`src/rtl/ex_divider_pkg.sv`:
```
// ----------------------------------------------------------------------------
// ex_divider_pkg
// Shared definitions for the EX-stage integer divider: division operation
// encodings, FSM state encoding, iteration-count constants and small helpers.
// Optional feature macro used by the divider top: DIV_STATS_EN.
// ----------------------------------------------------------------------------
package ex_divider_pkg;

  // op_i encodings
  localparam logic [1:0] OP_DIV  = 2'b00;
  localparam logic [1:0] OP_DIVU = 2'b01;
  localparam logic [1:0] OP_REM  = 2'b10;
  localparam logic [1:0] OP_REMU = 2'b11;

  typedef enum logic [1:0] {
    ST_IDLE = 2'd0,
    ST_CALC = 2'd1,
    ST_FIX  = 2'd2,
    ST_DONE = 2'd3
  } state_t;

  // Iteration counter: wide enough to hold 64
  localparam int                CNT_W   = 7;
  localparam logic [CNT_W-1:0]  ITER_64 = 7'd64;
  localparam logic [CNT_W-1:0]  ITER_32 = 7'd32;

  function automatic logic [63:0] sext32(input logic [31:0] v);
    return {{32{v[31]}}, v};
  endfunction

  function automatic logic [63:0] neg64(input logic [63:0] v);
    return ~v + 64'd1;
  endfunction

endpackage

```
`src/rtl/ex_divider_core.sv`:
```
// ----------------------------------------------------------------------------
// div_core
// Unsigned radix-2 restoring shift-subtract datapath. Holds the partial
// remainder, the quotient/dividend shift register, the divisor and the
// iteration counter.
//
// Ports
//   clock       in   rising-edge clock
//   reset_n     in   synchronous active-low reset (clears all registers)
//   i_load      in   load operands, clear remainder, load iteration count
//   i_step      in   perform one quotient-bit iteration
//   i_dividend  in   64  unsigned dividend (left-justified for 32-bit ops)
//   i_divisor   in   64  unsigned divisor
//   i_count     in   CNT_W  number of iterations to perform
//   o_finished  out  the current step is the last one (counter == 1)
//   o_quo       out  64  quotient register
//   o_rem       out  64  remainder register
// ----------------------------------------------------------------------------
module div_core
  import ex_divider_pkg::*;
(
  input  logic             clock,
  input  logic             reset_n,
  input  logic             i_load,
  input  logic             i_step,
  input  logic [63:0]      i_dividend,
  input  logic [63:0]      i_divisor,
  input  logic [CNT_W-1:0] i_count,
  output logic             o_finished,
  output logic [63:0]      o_quo,
  output logic [63:0]      o_rem
);

  logic [63:0]      r_rem;
  logic [63:0]      r_quo;
  logic [63:0]      r_dsr;
  logic [CNT_W-1:0] r_cnt;

  // The shifted remainder needs 65 bits: with a divisor above 2^63 the
  // doubled partial remainder can exceed 64 bits before the subtract.
  logic [64:0]      w_shift;
  logic             w_ge;
  logic [63:0]      w_diff;

  assign w_shift = {r_rem, r_quo[63]};
  assign w_ge    = (w_shift >= {1'b0, r_dsr});
  // When w_ge holds the true difference is below 2^64, so the low 64 bits
  // of the modular subtraction are exact.
  assign w_diff  = w_shift[63:0] - r_dsr;

  // NOTE: sequential state uses non-blocking assignments so every register
  // samples pre-edge values regardless of statement order.
  always_ff @(posedge clock) begin
    if (!reset_n) begin
      r_rem <= '0;
      r_quo <= '0;
      r_dsr <= '0;
      r_cnt <= '0;
    end else if (i_load) begin
      r_rem <= '0;
      r_quo <= i_dividend;
      r_dsr <= i_divisor;
      r_cnt <= i_count;
    end else if (i_step) begin
      r_rem <= w_ge ? w_diff : w_shift[63:0];
      r_quo <= {r_quo[62:0], w_ge};
      r_cnt <= r_cnt - CNT_W'(1);
    end
  end

  assign o_finished = (r_cnt == CNT_W'(1));
  assign o_quo      = r_quo;
  assign o_rem      = r_rem;

endmodule

```
`src/rtl/ex_divider.sv`:
```
// ----------------------------------------------------------------------------
// ex_divider
// Multi-cycle integer divider for the rv64IM EX stage: DIV/DIVU/REM/REMU and
// their W forms. Divide-by-zero and signed overflow resolve combinationally
// in the start cycle; all other operations run through div_core with a stall
// request held until the result is presented in DONE.
//
// Optional feature macro: DIV_STATS_EN (adds nr_divs_o, div_stall_cycles_o).
//
// Ports
//   clock               in   pipeline clock
//   reset_n             in   synchronous active-low reset
//   start_i             in   EX holds a divide-class instruction
//   op_i                in   2  00 DIV, 01 DIVU, 10 REM, 11 REMU
//   word_i              in   W variant (operand bits [31:0])
//   dividend_i          in   XLEN rs1 value
//   divisor_i           in   XLEN rs2 value
//   flush_i             in   kill the in-flight operation
//   div_stall_o         out  stall request to the hazard controller
//   done_o              out  result_o valid this cycle
//   result_o            out  XLEN quotient or remainder
//   nr_divs_o           out  64  completed divides       (DIV_STATS_EN)
//   div_stall_cycles_o  out  64  cycles with stall high  (DIV_STATS_EN)
// ----------------------------------------------------------------------------
module ex_divider
  import ex_divider_pkg::*;
#(
  parameter int XLEN = 64
) (
  input  logic            clock,
  input  logic            reset_n,
  input  logic            start_i,
  input  logic [1:0]      op_i,
  input  logic            word_i,
  input  logic [XLEN-1:0] dividend_i,
  input  logic [XLEN-1:0] divisor_i,
  input  logic            flush_i,
  output logic            div_stall_o,
  output logic            done_o,
  output logic [XLEN-1:0] result_o
`ifdef DIV_STATS_EN
  ,
  output logic [63:0]     nr_divs_o,
  output logic [63:0]     div_stall_cycles_o
`endif
);

  state_t r_state;
  state_t w_state_nxt;

  // ---------------------------------------------------------------- operands
  logic        w_signed;
  logic        w_is_rem;
  logic [63:0] w_dvd_ext;
  logic [63:0] w_dsr_ext;
  logic        w_dvd_neg;
  logic        w_dsr_neg;
  logic [63:0] w_dvd_abs;
  logic [63:0] w_dsr_abs;
  logic [63:0] w_dvd_load;

  assign w_signed = (op_i == OP_DIV) || (op_i == OP_REM);
  assign w_is_rem = (op_i == OP_REM) || (op_i == OP_REMU);

  assign w_dvd_ext = !word_i  ? dividend_i :
                     w_signed ? sext32(dividend_i[31:0]) : {32'b0, dividend_i[31:0]};
  assign w_dsr_ext = !word_i  ? divisor_i :
                     w_signed ? sext32(divisor_i[31:0])  : {32'b0, divisor_i[31:0]};

  assign w_dvd_neg = w_signed & w_dvd_ext[63];
  assign w_dsr_neg = w_signed & w_dsr_ext[63];
  // |most-negative| wraps back to itself, which is the correct unsigned value.
  assign w_dvd_abs = w_dvd_neg ? neg64(w_dvd_ext) : w_dvd_ext;
  assign w_dsr_abs = w_dsr_neg ? neg64(w_dsr_ext) : w_dsr_ext;
  // 32-bit ops run 32 iterations, so the dividend is left-justified to feed
  // its MSB into the remainder first.
  assign w_dvd_load = word_i ? {w_dvd_abs[31:0], 32'b0} : w_dvd_abs;

  // ----------------------------------------------------------- special cases
  logic        w_div_zero;
  logic        w_ovf;
  logic        w_special;
  logic [63:0] w_special_raw;
  logic [63:0] w_special_res;

  assign w_div_zero = word_i ? (divisor_i[31:0] == 32'd0) : (divisor_i == '0);
  assign w_ovf      = w_signed &
                      (word_i ? ((dividend_i[31:0] == 32'h8000_0000) &&
                                 (divisor_i[31:0]  == 32'hFFFF_FFFF))
                              : ((dividend_i == {1'b1, {(XLEN-1){1'b0}}}) &&
                                 (divisor_i  == '1)));
  assign w_special  = w_div_zero | w_ovf;

  assign w_special_raw = w_div_zero ? (w_is_rem ? dividend_i : '1)
                                    : (w_is_rem ? '0 : dividend_i);
  assign w_special_res = word_i ? sext32(w_special_raw[31:0]) : w_special_raw;

  logic w_accept;
  assign w_accept = (r_state == ST_IDLE) && start_i && !flush_i && !w_special;

  // ---------------------------------------------------------------- datapath
  logic        w_core_fin;
  logic [63:0] w_core_quo;
  logic [63:0] w_core_rem;

  div_core u_core (
    .clock      (clock),
    .reset_n    (reset_n),
    .i_load     (w_accept),
    .i_step     (r_state == ST_CALC),
    .i_dividend (w_dvd_load),
    .i_divisor  (w_dsr_abs),
    .i_count    (word_i ? ITER_32 : ITER_64),
    .o_finished (w_core_fin),
    .o_quo      (w_core_quo),
    .o_rem      (w_core_rem)
  );

  // Operation attributes captured at acceptance, used during FIX
  logic        r_word;
  logic        r_is_rem;
  logic        r_neg_q;
  logic        r_neg_r;
  logic [63:0] r_result;

  logic [63:0] w_quo_fix;
  logic [63:0] w_rem_fix;
  logic [63:0] w_sel;
  logic [63:0] w_fix_res;

  assign w_quo_fix = r_neg_q ? neg64(w_core_quo) : w_core_quo;
  assign w_rem_fix = r_neg_r ? neg64(w_core_rem) : w_core_rem;
  assign w_sel     = r_is_rem ? w_rem_fix : w_quo_fix;
  assign w_fix_res = r_word ? sext32(w_sel[31:0]) : w_sel;

  always_ff @(posedge clock) begin
    if (!reset_n) begin
      r_word   <= 1'b0;
      r_is_rem <= 1'b0;
      r_neg_q  <= 1'b0;
      r_neg_r  <= 1'b0;
      r_result <= '0;
    end else begin
      if (w_accept) begin
        r_word   <= word_i;
        r_is_rem <= w_is_rem;
        r_neg_q  <= w_dvd_neg ^ w_dsr_neg;
        r_neg_r  <= w_dvd_neg;
      end
      if (r_state == ST_FIX) begin
        r_result <= w_fix_res;
      end
    end
  end

  // --------------------------------------------------------------------- FSM
  always_ff @(posedge clock) begin
    if (!reset_n) r_state <= ST_IDLE;
    else          r_state <= w_state_nxt;
  end

  // NOTE: every signal driven in an always_comb gets a default first, so no
  // path through the case can leave it unassigned and infer a latch.
  always_comb begin
    w_state_nxt = r_state;
    case (r_state)
      ST_IDLE: if (w_accept) w_state_nxt = ST_CALC;
      ST_CALC: begin
        if (flush_i)         w_state_nxt = ST_IDLE;
        else if (w_core_fin) w_state_nxt = ST_FIX;
      end
      ST_FIX:  w_state_nxt = flush_i ? ST_IDLE : ST_DONE;
      ST_DONE: w_state_nxt = ST_IDLE;
      default: w_state_nxt = ST_IDLE;
    endcase
  end

  // Stall is combinational from start_i in IDLE so the controller freezes
  // the front end in the same cycle the divide reaches EX.
  always_comb begin
    div_stall_o = 1'b0;
    done_o      = 1'b0;
    result_o    = '0;
    case (r_state)
      ST_IDLE: begin
        if (start_i && !flush_i) begin
          if (w_special) begin
            done_o   = 1'b1;
            result_o = w_special_res;
          end else begin
            div_stall_o = 1'b1;
          end
        end
      end
      ST_CALC, ST_FIX: div_stall_o = 1'b1;
      ST_DONE: begin
        if (!flush_i) begin
          done_o   = 1'b1;
          result_o = r_result;
        end
      end
      default: ;
    endcase
  end

  // -------------------------------------------------------------- statistics
`ifdef DIV_STATS_EN
  logic [63:0] r_nr_divs;
  logic [63:0] r_stall_cycles;

  always_ff @(posedge clock) begin
    if (!reset_n) begin
      r_nr_divs      <= '0;
      r_stall_cycles <= '0;
    end else begin
      if (done_o)      r_nr_divs      <= r_nr_divs + 64'd1;
      if (div_stall_o) r_stall_cycles <= r_stall_cycles + 64'd1;
    end
  end

  assign nr_divs_o          = r_nr_divs;
  assign div_stall_cycles_o = r_stall_cycles;
`endif

endmodule

```
`config.mk`:
```
export PLATFORM = asap7
export DESIGN_NAME = ex_divider
export DESIGN_NICKNAME = d
export VERILOG_FILES = /design/src/rtl/ex_divider_pkg.sv /design/src/rtl/ex_divider_core.sv /design/src/rtl/ex_divider.sv
export SDC_FILE = /design/constraint.sdc
export NUM_CORES = 1
export LEC_CHECK = 0
export ABC_AREA = 1
export BUFFER_PORTS_ARGS = -buffer_cell BUFx2_ASAP7_75t_R
export CAP_MARGIN = 40
export CORE_MARGIN = 2
export CORE_UTILIZATION = 57
export CORNER = BC
export CTS_CLUSTER_SIZE = 8
export DETAILED_ROUTE_END_ITERATION = 10
export PLACE_DENSITY = 0.9
export SYNTH_ARGS = -nofsm -noshare
export SYNTH_HDL_FRONTEND = slang
export SYNTH_SLANG_ARGS = --single-unit
```
`constraint.sdc`:
```
# times in ps, capacitances in fF
create_clock -name clock -period 336 [get_ports clock]
set_input_delay 67.2 -clock clock [delete_from_list [all_inputs] [get_ports clock]]
set_output_delay 67.2 -clock clock [all_outputs]
set_load 5 [all_outputs]
```
# [Word level (Yosys, flattened, before mapping)]
# Cells that the tools add are included.
[word_totals] word_cells=96 output_inout_bits=66 register_bits=269 in_bits=135
[op_classes] order_cmp=1 bitwise=10 addsub=6 n_eq_ne=12 muxes=39 n_reduce_logical=18
[op_table] cell="64-bit 2-to-1 mux" count=21
[op_table] cell="64-bit by 1-bit adder with 64-bit output, second input constant" count=4
[op_table] cell="64-bit inverter" count=4
[op_table] cell="64-bit equality test, second input constant" count=2
[op_table] cell="64-bit one-hot mux with 2 select lines" count=1
[op_table] cell="65-bit by 64-bit >= comparator with 1-bit output" count=1
[op_table] cell="32-bit equality test, second input constant" count=2
[op_table] cell="64-bit logical NOT" count=1
[op_table] cell="64-bit subtractor" count=1
[op_table] cell="32-bit logical NOT" count=1
[op_table] cell="7-bit 2-to-1 mux" count=3
[op_table] cell="2-bit equality test, second input constant" count=4
[op_table] cell="2-bit 2-to-1 mux" count=4
[op_table] cell="2-bit one-hot mux with 4 select lines" count=1
[op_table] cell="7-bit by 1-bit equality test with 1-bit output, second input constant" count=1
[op_table] cell="1-bit 2-to-1 mux" count=7
[op_table] cell="7-bit by 1-bit subtractor with 7-bit output, second input constant" count=1
[op_table] cell="1-bit logical AND" count=6
[op_table] cell="2-bit logical NOT" count=2
[op_table] cell="1-bit one-hot mux with 2 select lines" count=2
[op_table] cell="2-bit OR reduction" count=2
[op_table] cell="1-bit bitwise AND" count=3
[op_table] cell="3-bit inequality test, second input constant" count=1
[op_table] cell="2-bit by 1-bit equality test with 1-bit output, second input constant" count=1
[op_table] cell="other kinds (8)" count=10

# [Depth between registers and ports, before layout]
# Gate-level depths: netlist (run 1).
[logic_depth] depth_word=9 depth_mapped=16 ltp_nobuf=15

# [Hierarchy]
# From an unflattened synthesis (run 1), not the netlist that was laid out.
[unflattened] hier_cells=4818 hier_area_um2=504.322
[modules_own_cells] module="ex_divider" cells_each=2556 instances=1 area_each_um2=253.240
[modules_own_cells] module="div_core" cells_each=2262 instances=1 area_each_um2=251.082

# [Worst setup path after synthesis (run 1)]
# Ideal clock, no wire load.
[synth_path] kind="input-to-output" from="input dividend_i[1]" to="output div_stall_o" stages=12 path_buffers=2 t_required_ps=268.8 arrival_ps=301.1 path_slack_ps=-32.3 path_cell_list="NOR2x1 > AND3x1 > NAND2x2 > NOR3x2 > NAND2x1 > NOR3x1 > INVx1 > NAND2x2 > NOR2x2 > BUFx3 > BUFx3 > AO21x1"
[synth_via] elab_chain_cells=8 word_cells_on_any_way=10 cone_classes="eq/ne (2); mux (4); bitwise (2); reduce/logical (2)"
[synth_lines] element="start: declaration" line="ex_divider.sv:35" source="input logic [XLEN-1:0] dividend_i,"
[synth_lines] element="64-bit equality test / 32-bit equality test (equally long branches)" line="ex_divider.sv:90, ex_divider.sv:88"
[synth_lines] element="1-bit logical AND (on tied branches)" line="ex_divider.sv:90, ex_divider.sv:88"
[synth_lines] element="1-bit 2-to-1 mux (*)" line="ex_divider.sv:88" source="(word_i ? ((dividend_i[31:0] == 32'h8000_0000) &&"
[synth_lines] element="1-bit bitwise AND (*)" line="ex_divider.sv:87" source="assign w_ovf = w_signed &"
[synth_lines] element="1-bit bitwise OR (*)" line="ex_divider.sv:92" source="assign w_special = w_div_zero | w_ovf;"
[synth_lines] element="1-bit 2-to-1 mux (*)" line="ex_divider.sv:187" source="if (w_special) begin"
[synth_lines] element="1-bit 2-to-1 mux (*)" line="ex_divider.sv:186" source="if (start_i && !flush_i) begin"
[synth_lines] element="1-bit one-hot mux with 2 select lines (*)" line="ex_divider.sv:184" source="case (r_state)"
[synth_lines] element="end: declaration" line="ex_divider.sv:38" source="output logic div_stall_o,"
# Every way passes the cells marked *; elsewhere a longest branch is shown, timed or not.

# [Worst setup path after layout (run 1)]
[layout_path] from="input divisor_i[8]" to="output result_o[9]"
[layout_via] elab_chain_cells=8 word_cells_on_any_way=15 cone_classes="eq/ne (2); mux (7); bitwise (2); reduce/logical (4)"
[layout_lines] element="start: declaration" line="ex_divider.sv:36" source="input logic [XLEN-1:0] divisor_i,"
[layout_lines] element="64-bit equality test / 32-bit equality test (equally long branches)" line="ex_divider.sv:91, ex_divider.sv:89"
[layout_lines] element="1-bit logical AND (on tied branches)" line="ex_divider.sv:90, ex_divider.sv:88"
[layout_lines] element="1-bit 2-to-1 mux" line="ex_divider.sv:88"
[layout_lines] element="1-bit bitwise AND" line="ex_divider.sv:87"
[layout_lines] element="1-bit bitwise OR" line="ex_divider.sv:92"
[layout_lines] element="64-bit 2-to-1 mux (*)" line="ex_divider.sv:187"
[layout_lines] element="64-bit 2-to-1 mux (*)" line="ex_divider.sv:186"
[layout_lines] element="64-bit one-hot mux with 2 select lines (*)" line="ex_divider.sv:184"
[layout_lines] element="end: declaration" line="ex_divider.sv:40" source="output logic [XLEN-1:0] result_o"
# Marked as above.

==> results of run 1 <==
## synth_stat cells (all sizes together)
cell type,number
AND2,189
AND3,160
AND4,64
AND5,3
AO21,432
AO22,46
AO221,1
AO31,1
AO32,31
AOI21,465
AOI211,1
AOI22,42
AOI221,9
BUF,294
DFFHQN,269
FA,1
INV,486
MAJ,2
NAND2,453
NAND3,42
NOR2,460
NOR3,25
OA21,191
OA211,3
OA22,2
OAI21,330
OAI22,2
OR2,26
OR3,12
OR4,66
OR5,3
XNOR2,125
XOR2,145
## kinds of logic (layout without fill, tap and decap cells)
group	after synthesis	after routing	share of synthesized area [%]
buffers and inverters	780	1202	9.30
xor gates and xnor gates	270	270	9.10
DFF	269	269	16.5
adders and majority gates	3	3	0.0981
and+or+nand+nor	1503	1503	29.5
AOI/OAI and AO/OA	1556	1556	35.6
## layer usage
layer  wire length [um]  track usage, %
M5                 1070            6.87
M2                 3830            29.9
M4                 2150            4.29
M6                    8         0.00567
M7                   14           0.134
M3                 7200            32.8
## worst max-delay path: stages
cell     delay [ps]
BUFx12f          10
NOR2x2            8
NAND2x2          11
NOR2x2           13
NAND3x2          17
NOR3x2           16
NAND3x2          22
NOR2x2           15
NAND2x2          15
INVx3            10
BUFx3            16
BUFx6f           12
BUFx12f          13
AO32x1           30
BUFx3            18
## cell type report
class                   count  area (um^2)
clock buffers              43         12.5
clock inverters             2        0.525
fillers                  3360          289
inverters                 486         21.4
multi-input cells        3332          354
flip-flops and latches    269         78.5
well taps                 266         7.76
repair buffers            671         62.2
## final timing paths
check	startpoint	endpoint	slack [ps]
worst min register to register	r_result[6]$_SDFFE_PN0P_	r_result[6]$_SDFFE_PN0P_	44
worst max register to register	u_core.o_rem[1]$_SDFFE_PP0P_	u_core.o_rem[57]$_SDFFE_PP0P_	13
worst max-delay path	divisor_i[8]	result_o[9]	-51
worst min-delay path	dividend_i[0]	u_core.o_quo[0]$_SDFFE_PN0P_	27
## what timing repair did
| action | 4_1_cts | 5_1_grt |
|---|---|---|
| endpoints found under the hold margin | 0 | 0 |
| setup buffers | 9 | 8 |
| pin swaps | 12 | 23 |
| endpoints found under the setup margin | 66 | 66 |
| hold buffers | 0 | 0 |
| gates resized for setup | 77 | 20 |
| gates cloned | 2 | 0 |
## metrics by stage
stage | hold slack [ps] | total power [mW]
2_1_floorplan | 39.0 | 3.25
3_3_place_gp | 42.7 | 3.63
3_5_place_dp | 41.8 | 3.66
4_1_cts | 21.0 | 5.27
5_1_grt | 23.0 | 5.42
6_report | 26.6 | 5.33
## sequential cells by signal, summed over array words and instances, names as in the netlist
signal / cells
r_neg_q: 1
r_result: 64
r_word: 1
u_core.r_dsr: 64
u_core.o_rem: 64
r_neg_r: 1
u_core.o_quo: 64
r_is_rem: 1
u_core.r_cnt: 7
r_state: 2
## power groups by stage
stage                     logic (mW)  clock network [mW]  registers [mW]
after global placement          2.19                   0            1.44
after CTS                       2.24                1.62            1.42
after global routing            2.33                1.67            1.42
after floorplan                 1.84                   0            1.41
final                           2.28                1.63            1.42
after detailed placement        2.22                   0            1.44
==> results.toml, run 1 <==
[yosys]
ys_warn_count = 1
netlist_top_cells_area = "DFFHQNx1, AOI21x1, NOR2x1, NAND2x1, OAI21x1"
syn_area_per_cell_um2 = 0.109
ys_types = 43
yosysTopAreaCell = "DFFHQNx1"
syn_inst = 4381
synth_nets = 4517
ys_ff_latch = 269
synth_top_area_share_pct = 16.5
synth.cell_area_um2 = 476
ys_seq_area_share_pct = 16.5

[sta]
setup_violations = 66
skew_ps = 7.91
hold_viol_final = 0
slew_violations = 0
rsz0062_at_grt = "true"
worst_slack_ps = -51.3
tns_ps = -2931
period_share_pct = 115
max_clock_freq_mhz = 2580
worst_slew_pin_slew_ps = 145
relSlewSlack_pct = 54.7
fin_crit_ps = 387

[place]
numPlacedInstances = 5007
post-dp-hpwl_mm = 11.4
gp_congestion = 0.658
pre_cts_ws_ps = -46.5
postPlaceCellArea_um2 = 520
io_buffers = 200

[global_route]
grt_usage_pct = 15.3
grt_max_degree = 65
grt_pass1_wl_mm = 21.0
grt_overflow_total = 0
grt_pass1_vias = 38200

[run]
max_cap_violations = 0

[drt]
ant_nets = 0
dr.pass1.iters = 5
wirelength_mm = 14.3
avgRoutedWirePerCell_um = 2.82
via_per_inst = 8.37
drc_errors = 0
drtIter0Drc = 920
via_count = 42400

[final_layout]
final_common_cell = "INVx1"
final_util_pct = 65.0
drive_gt1_share_pct = 30.1
finalNetCount = 4935
finalInstanceArea_um2 = 536
mostFrequentLayoutCells = "INVx1, AOI21x1, BUFx3, NOR2x1, NAND2x1"
area_growth_syn_to_layout_pct = 12.8
n_antenna_cell = 0
stdcell_count = 5069

[pwr]
pwr-share-comb_pct = 42.8
p_leak_nw = 389
clkPwrFrac_pct = 30.6
powerDensity_mw_per_mm2 = 9940
swShare_pct = 37.0
p_seq_share_pct = 26.7
ir_worst_vdd_v = 0.00571
switching_power_mw = 1.98
internal_power_mw = 3.36

[die]
start_util_pct = 57.6
dieArea_mm2 = 0.00108
core_um2 = 825
boundaryPins = 201
die_height_um = 32.9
fp.dieW_um = 32.9
num_rows = 106

[clock_network]
clkLatencyLatePin_ps = 73
cts_max_level = 2
numCtsBuffers = 39
clkTransAtPathRegs_ps = 8
cts_buffer_depth = 3
clock-sinks = 269
cts_root_buf = "BUFx8"
cts_tree = "built"

[worst_setup_path]
worstPathMaxFanout = 31
start_kind = "input pin"
reg2reg_depth = 15
cp.arrival_ps = 320
worstSetupEndpointType = "output port"
critPathKind = "in2out"
critPathRequiredTime_ps = 269

[run_status]
status = "finished with violations"
violations = "setup timing"

[hold_path]
holdPathStages = 4
worstHoldPathType = "in2reg"
Power figures use the tool's default switching activity.
==> inputs of run 2 (changes only) <==
CORE_UTILIZATION = 35   (was 57)
PLACE_DENSITY = 0.65   (was 0.9)
==> run 2 against run 1 <==
Net effect:
- the flow still finishes with violations (setup timing)
- sequential power about the same
- combinational power increased by 2%
- power increased by 0.73%
- hold slack got worse by 4.0 ps
- critical path depth unchanged
- flip-flop and latch count unchanged
- count of clock-buffer cells in the layout decreased by 1
- wire length increased by 5.1%
- first-iteration DRC count decreased by 14%
- final cell count increased by 2.4%
- critical endpoint is now result_o[59]
- largest power group unchanged
==> results.toml, run 2 (synthesized netlist as in run 1, its figures left out) <==
[run_status]
status = "finished with violations"
violations = "setup timing"

[die]
start_util_pct = 35.5
core_mm2 = 0.00134
dieArea_mm2 = 0.00167
num_rows = 135
boundaryPins = 201
die_height_um = 40.9
fp.dieW_um = 40.9

[final_layout]
area_growth_syn_to_layout_pct = 14.4
final_common_cell = "BUFx3"
finalNetCount = 4985
drive_gt1_share_pct = 31.3
finalInstanceArea_um2 = 544
n_antenna_cell = 0
mostFrequentLayoutCells = "BUFx3, INVx1, AOI21x1, NOR2x1, AO21x1"
stdcell_count = 5190

[clock_network]
clkLatencyLatePin_ps = 75
cts_tree = "built"
clkTransAtPathRegs_ps = 8
postCtsHoldBufs = 0
clock-sinks = 269
cts_max_level = 2
numCtsBuffers = 39
cts_root_buf = "BUFx8"
cts_buffer_depth = 3

[drt]
via_count = 41300
drc_errors = 0
dr.pass1.iters = 4
via_per_inst = 7.96
ant_nets = 0
drtIter0Drc = 791
wirelength_mm = 15.0
avgRoutedWirePerCell_um = 2.89

[sta]
worst_slew_pin_slew_ps = 188
rsz0062_at_grt = "true"
worst_slack_ps = -37.9
tns_ps = -2096
slew_violations = 0
setup_violations = 65
fin_crit_ps = 374
max_clock_freq_mhz = 2670
hold_viol_final = 0
skew_ps = 9.34
period_share_pct = 111
relSlewSlack_pct = 41.3

[worst_setup_path]
worstSetupEndpointType = "output port"
path_cells = "BUFx12f > NOR2x2 > NAND2x2 > NOR2x2 > NAND3x2 > NOR3x2 > NAND3x2 > NOR2x2 > NAND2x2 > INVx3 > MAJx3 > BUFx6f > AOI22x1 > OAI21x1 > BUFx3"
critPathKind = "in2out"
path_delay_family = "simple AND/OR/NAND/NOR gates"
critPathRequiredTime_ps = 269
crit_buf_inv = 4
worstPathMaxFanout = 7
cp_common_cell = "NOR2x2"
critPathMaxStageDelay_ps = 31
start_kind = "input pin"
reg2reg_depth = 14
cp.depth = 15
cp_slowest_cell = "MAJx3"
cp.arrival_ps = 307

[place]
io_buffers = 200
pre_cts_ws_ps = -52.4
numPlacedInstances = 5108
gp_congestion = 0.628
post-dp-hpwl_mm = 12.4
postPlaceCellArea_um2 = 524

[global_route]
grt_pass1_wl_mm = 21.6
grt_pass1_vias = 36200
grt_overflow_total = 0
grt_max_degree = 67
grt_usage_pct = 10.4

[pwr]
powerDensity_mw_per_mm2 = 9870
ir_worst_vdd_v = 0.00448
p_leak_nw = 396

[hold_path]
holdPathStages = 3
worstHoldPathType = "in2reg"

[run]
max_cap_violations = 0
## run 2: power breakdown
group          leakage, nW  switching, mW  internal, mW  total, mW
Combinational          339           1.31          1.01       2.32
Clock                 12.8          0.586          1.05       1.63
Sequential            44.3         0.0921          1.32       1.42
## run 2: final cells by class
cell class                 instances  area [um^2]
clock buffer                      42         12.4
clock inverter                     2        0.525
fill                            6816          796
inverter                         486         21.5
multi-input combinational       3332          355
sequential                       269         78.5
tap                              338         9.86
timing repair buffer             721         67.1
## run 2: worst min-delay path, delay by kind of cell
kind                   cells  cell delay, ps
AOI/OAI and AO/OA          1              16
buffers and inverters      2              23
## run 2: final timing paths
path,from,end,slack [ps]
worst min-delay path,divisor_i[0],u_core.r_dsr[0]$_SDFFE_PN0P_,23
worst max-delay path,divisor_i[1],result_o[59],-38
worst max register to register,u_core.o_rem[1]$_SDFFE_PP0P_,r_result[52]$_SDFFE_PN0P_,13
worst min register to register,r_result[6]$_SDFFE_PN0P_,r_result[6]$_SDFFE_PN0P_,43
## run 2: layer usage
| metal | track usage (%) | wire length (um) |
|---|---|---|
| M2 | 23.9 | 5410 |
| M7 | 0 | 0 |
| M4 | 2.76 | 1760 |
| M6 | 0 | 2 |
| M5 | 1.96 | 432 |
| M3 | 21.6 | 7390 |
## run 2: through the flow
stage / total power [mW] / hold slack (ps) / util (%)
detailed placement: 3.70 / 41.6 / 39.1
finish: 5.37 / 22.6 / 40.6
global route: 5.50 / 18.6 / 40.6
CTS: 5.33 / 14.6 / 40.3
floorplan: 3.25 / 39.0 / -
global placement: 3.69 / 42.6 / 39.1
## run 2: repair_timing
action,in CTS,in global routing
setup buffers,5,26
resized for setup,118,28
pin swaps,46,26
gates cloned,5,2
setup endpoints to repair,66,106
==> inputs of run 3 (changes only) <==
CAP_MARGIN = 10   (was 40)
CORE_ASPECT_RATIO = 1.75   (was not set)
CTS_BUF_LIST = BUFx16f_ASAP7_75t_R   (was not set)
==> run 3 against run 2 <==
Net effect:
- sequential share of layout area about the same
- core utilization decreased by 0.41 points
- critical path depth unchanged
- largest cell class unchanged
- sequential power about the same
- first-iteration DRC count decreased by 33%
- worst setup slack got worse by 8.8 ps
- the flow still finishes with violations (setup timing)
- flip-flop and latch count unchanged
==> results.toml, run 3 (synthesized netlist as in run 1, its figures left out) <==
[run_status]
status = "finished with violations"
violations = "setup timing"

[final_layout]
area_growth_syn_to_layout_pct = 14.2
mostFrequentLayoutCells = "BUFx3, INVx1, AOI21x1, NOR2x1, NAND2x1"
finalInstanceArea_um2 = 543
n_antenna_cell = 0
multiInputGateArea_um2 = 354
stdcell_count = 5267
area.sequential_um2 = 78.5
drive_gt1_share_pct = 30.3
final_common_cell = "BUFx3"
nFillCells = 7036
finalNetCount = 4950

[clock_network]
cts_max_level = 2
clkTransAtPathRegs_ps = 7
cts_buffer_depth = 3
cts_root_buf = "BUFx16f"
numCtsBuffers = 39
postCtsHoldBufs = 0
clkLatencyLatePin_ps = 65
cts_tree = "built"
clock-sinks = 269

[pwr]
powerDensity_mw_per_mm2 = 9980
ir_worst_vdd_v = 0.00597
total_power_mw = 5.42
p_leak_nw = 392

[run]
max_cap_violations = 0

[sta]
worst_slack_ps = -46.7
max_clock_freq_mhz = 2610
slew_violations = 0
relSlewSlack_pct = 9.34
tns_ps = -2349
worst_slew_pin_slew_ps = 290
hold_viol_final = 0
fin_crit_ps = 383
skew_ps = 7.82
rsz0062_at_grt = "true"
setup_violations = 66
period_share_pct = 114

[place]
postPlaceCellArea_um2 = 525
io_buffers = 200
post-dp-hpwl_mm = 13.4
numPlacedInstances = 5203
pre_cts_ws_ps = -53.2
gp_congestion = 0.685

[die]
core_mm2 = 0.00135
boundaryPins = 201
start_util_pct = 35.2
fp.dieW_um = 31.9
num_rows = 180
die_height_um = 52.8
dieArea_mm2 = 0.00168

[hold_path]
holdPathStages = 3
worstHoldPathType = "in2reg"

[global_route]
grt_pass1_wl_mm = 22.6
grt_usage_pct = 11.1
grt_max_degree = 84
grt_pass1_vias = 37600
grt_overflow_total = 0

[drt]
via_count = 40700
dr.pass1.iters = 4
drtIter0Drc = 528
ant_nets = 0
via_per_inst = 7.73
drc_errors = 0
wirelength_mm = 16.0
avgRoutedWirePerCell_um = 3.04

[worst_setup_path]
worstPathMaxFanout = 7
critPathKind = "in2out"
reg2reg_depth = 15
ff2ff_setup_slack_ps = 11
worstSetupEndpointType = "output port"
critPathRequiredTime_ps = 269
cp.arrival_ps = 315
start_kind = "input pin"
==> run 3: cell types whose count changed in the layout (fill, tap and decap cells not counted), sizes merged <==
cell,change
BUF,-36
CKINVDC,-1
INV,+1
==> run 3: cell type report <==
| type | instances | area share, % |
|---|---|---|
| clock buffer | 41 | 2.42 |
| clock inverter | 2 | 0.0188 |
| inverter | 486 | 3.95 |
| multi-input combinational | 3332 | 65.1 |
| sequential | 269 | 14.4 |
| tap | 451 | 2.42 |
| timing repair buffer | 686 | 11.7 |
==> run 3: power breakdown <==
group / total (mW) / switching [mW] / internal, mW
registers: 1.42 / 0.0943 / 1.33
clock network: 1.70 / 0.596 / 1.10
logic: 2.31 / 1.32 / 0.984
==> run 3: metrics by stage <==
| stage | hold WS [ps] | util (%) |
|---|---|---|
| global route | 31.9 | 40.2 |
| floorplan | 39.0 | - |
| finish | 35.7 | 40.2 |
| global placement | 41.0 | 38.8 |
| detailed placement | 41.0 | 38.8 |
| CTS | 24.5 | 40.1 |
==> run 3: routing by layer <==
| metal | vias up | routed length (um) | global-route usage [%] |
|---|---|---|---|
| M6 | 10 | 1 | 0.00367 |
| M7 | - | 46 | 0.285 |
| M5 | 11 | 1370 | 5.90 |
| M1 | 15500 | - | - |
| M3 | 2231 | 9020 | 26.6 |
| M4 | 487 | 1150 | 1.74 |
| M2 | 22500 | 4450 | 18.6 |
==> run 3: timing repair <==
action / 4_1_cts / 5_1_grt
cloned: 4 / 5
setup buffers: 8 / 6
setup endpoints to repair: 66 / 68
resized for setup: 110 / 20
pin swaps: 24 / 23
==> run 3: path summary, 6_finish.rpt <==
path / from / end
hold reg to reg: r_result[0]$_SDFFE_PN0P_ / r_result[0]$_SDFFE_PN0P_
setup reg to reg: u_core.o_rem[43]$_SDFFE_PP0P_ / u_core.o_rem[1]$_SDFFE_PP0P_
hold / removal: divisor_i[0] / u_core.r_dsr[0]$_SDFFE_PN0P_
setup / recovery: divisor_i[9] / result_o[35]
==> run 3: critical path, stage by stage <==
cell     delay [ps]
BUFx12f          10
NOR2x2            7
NAND2x1          12
NOR2x1           18
NAND3x2          19
NOR3x2           16
NAND3x2          21
NOR2x2           13
NAND2x2          14
INVx4            10
MAJx3            35
BUFx6f           21
AOI22x1          13
OAI21x1           9
BUFx3            18
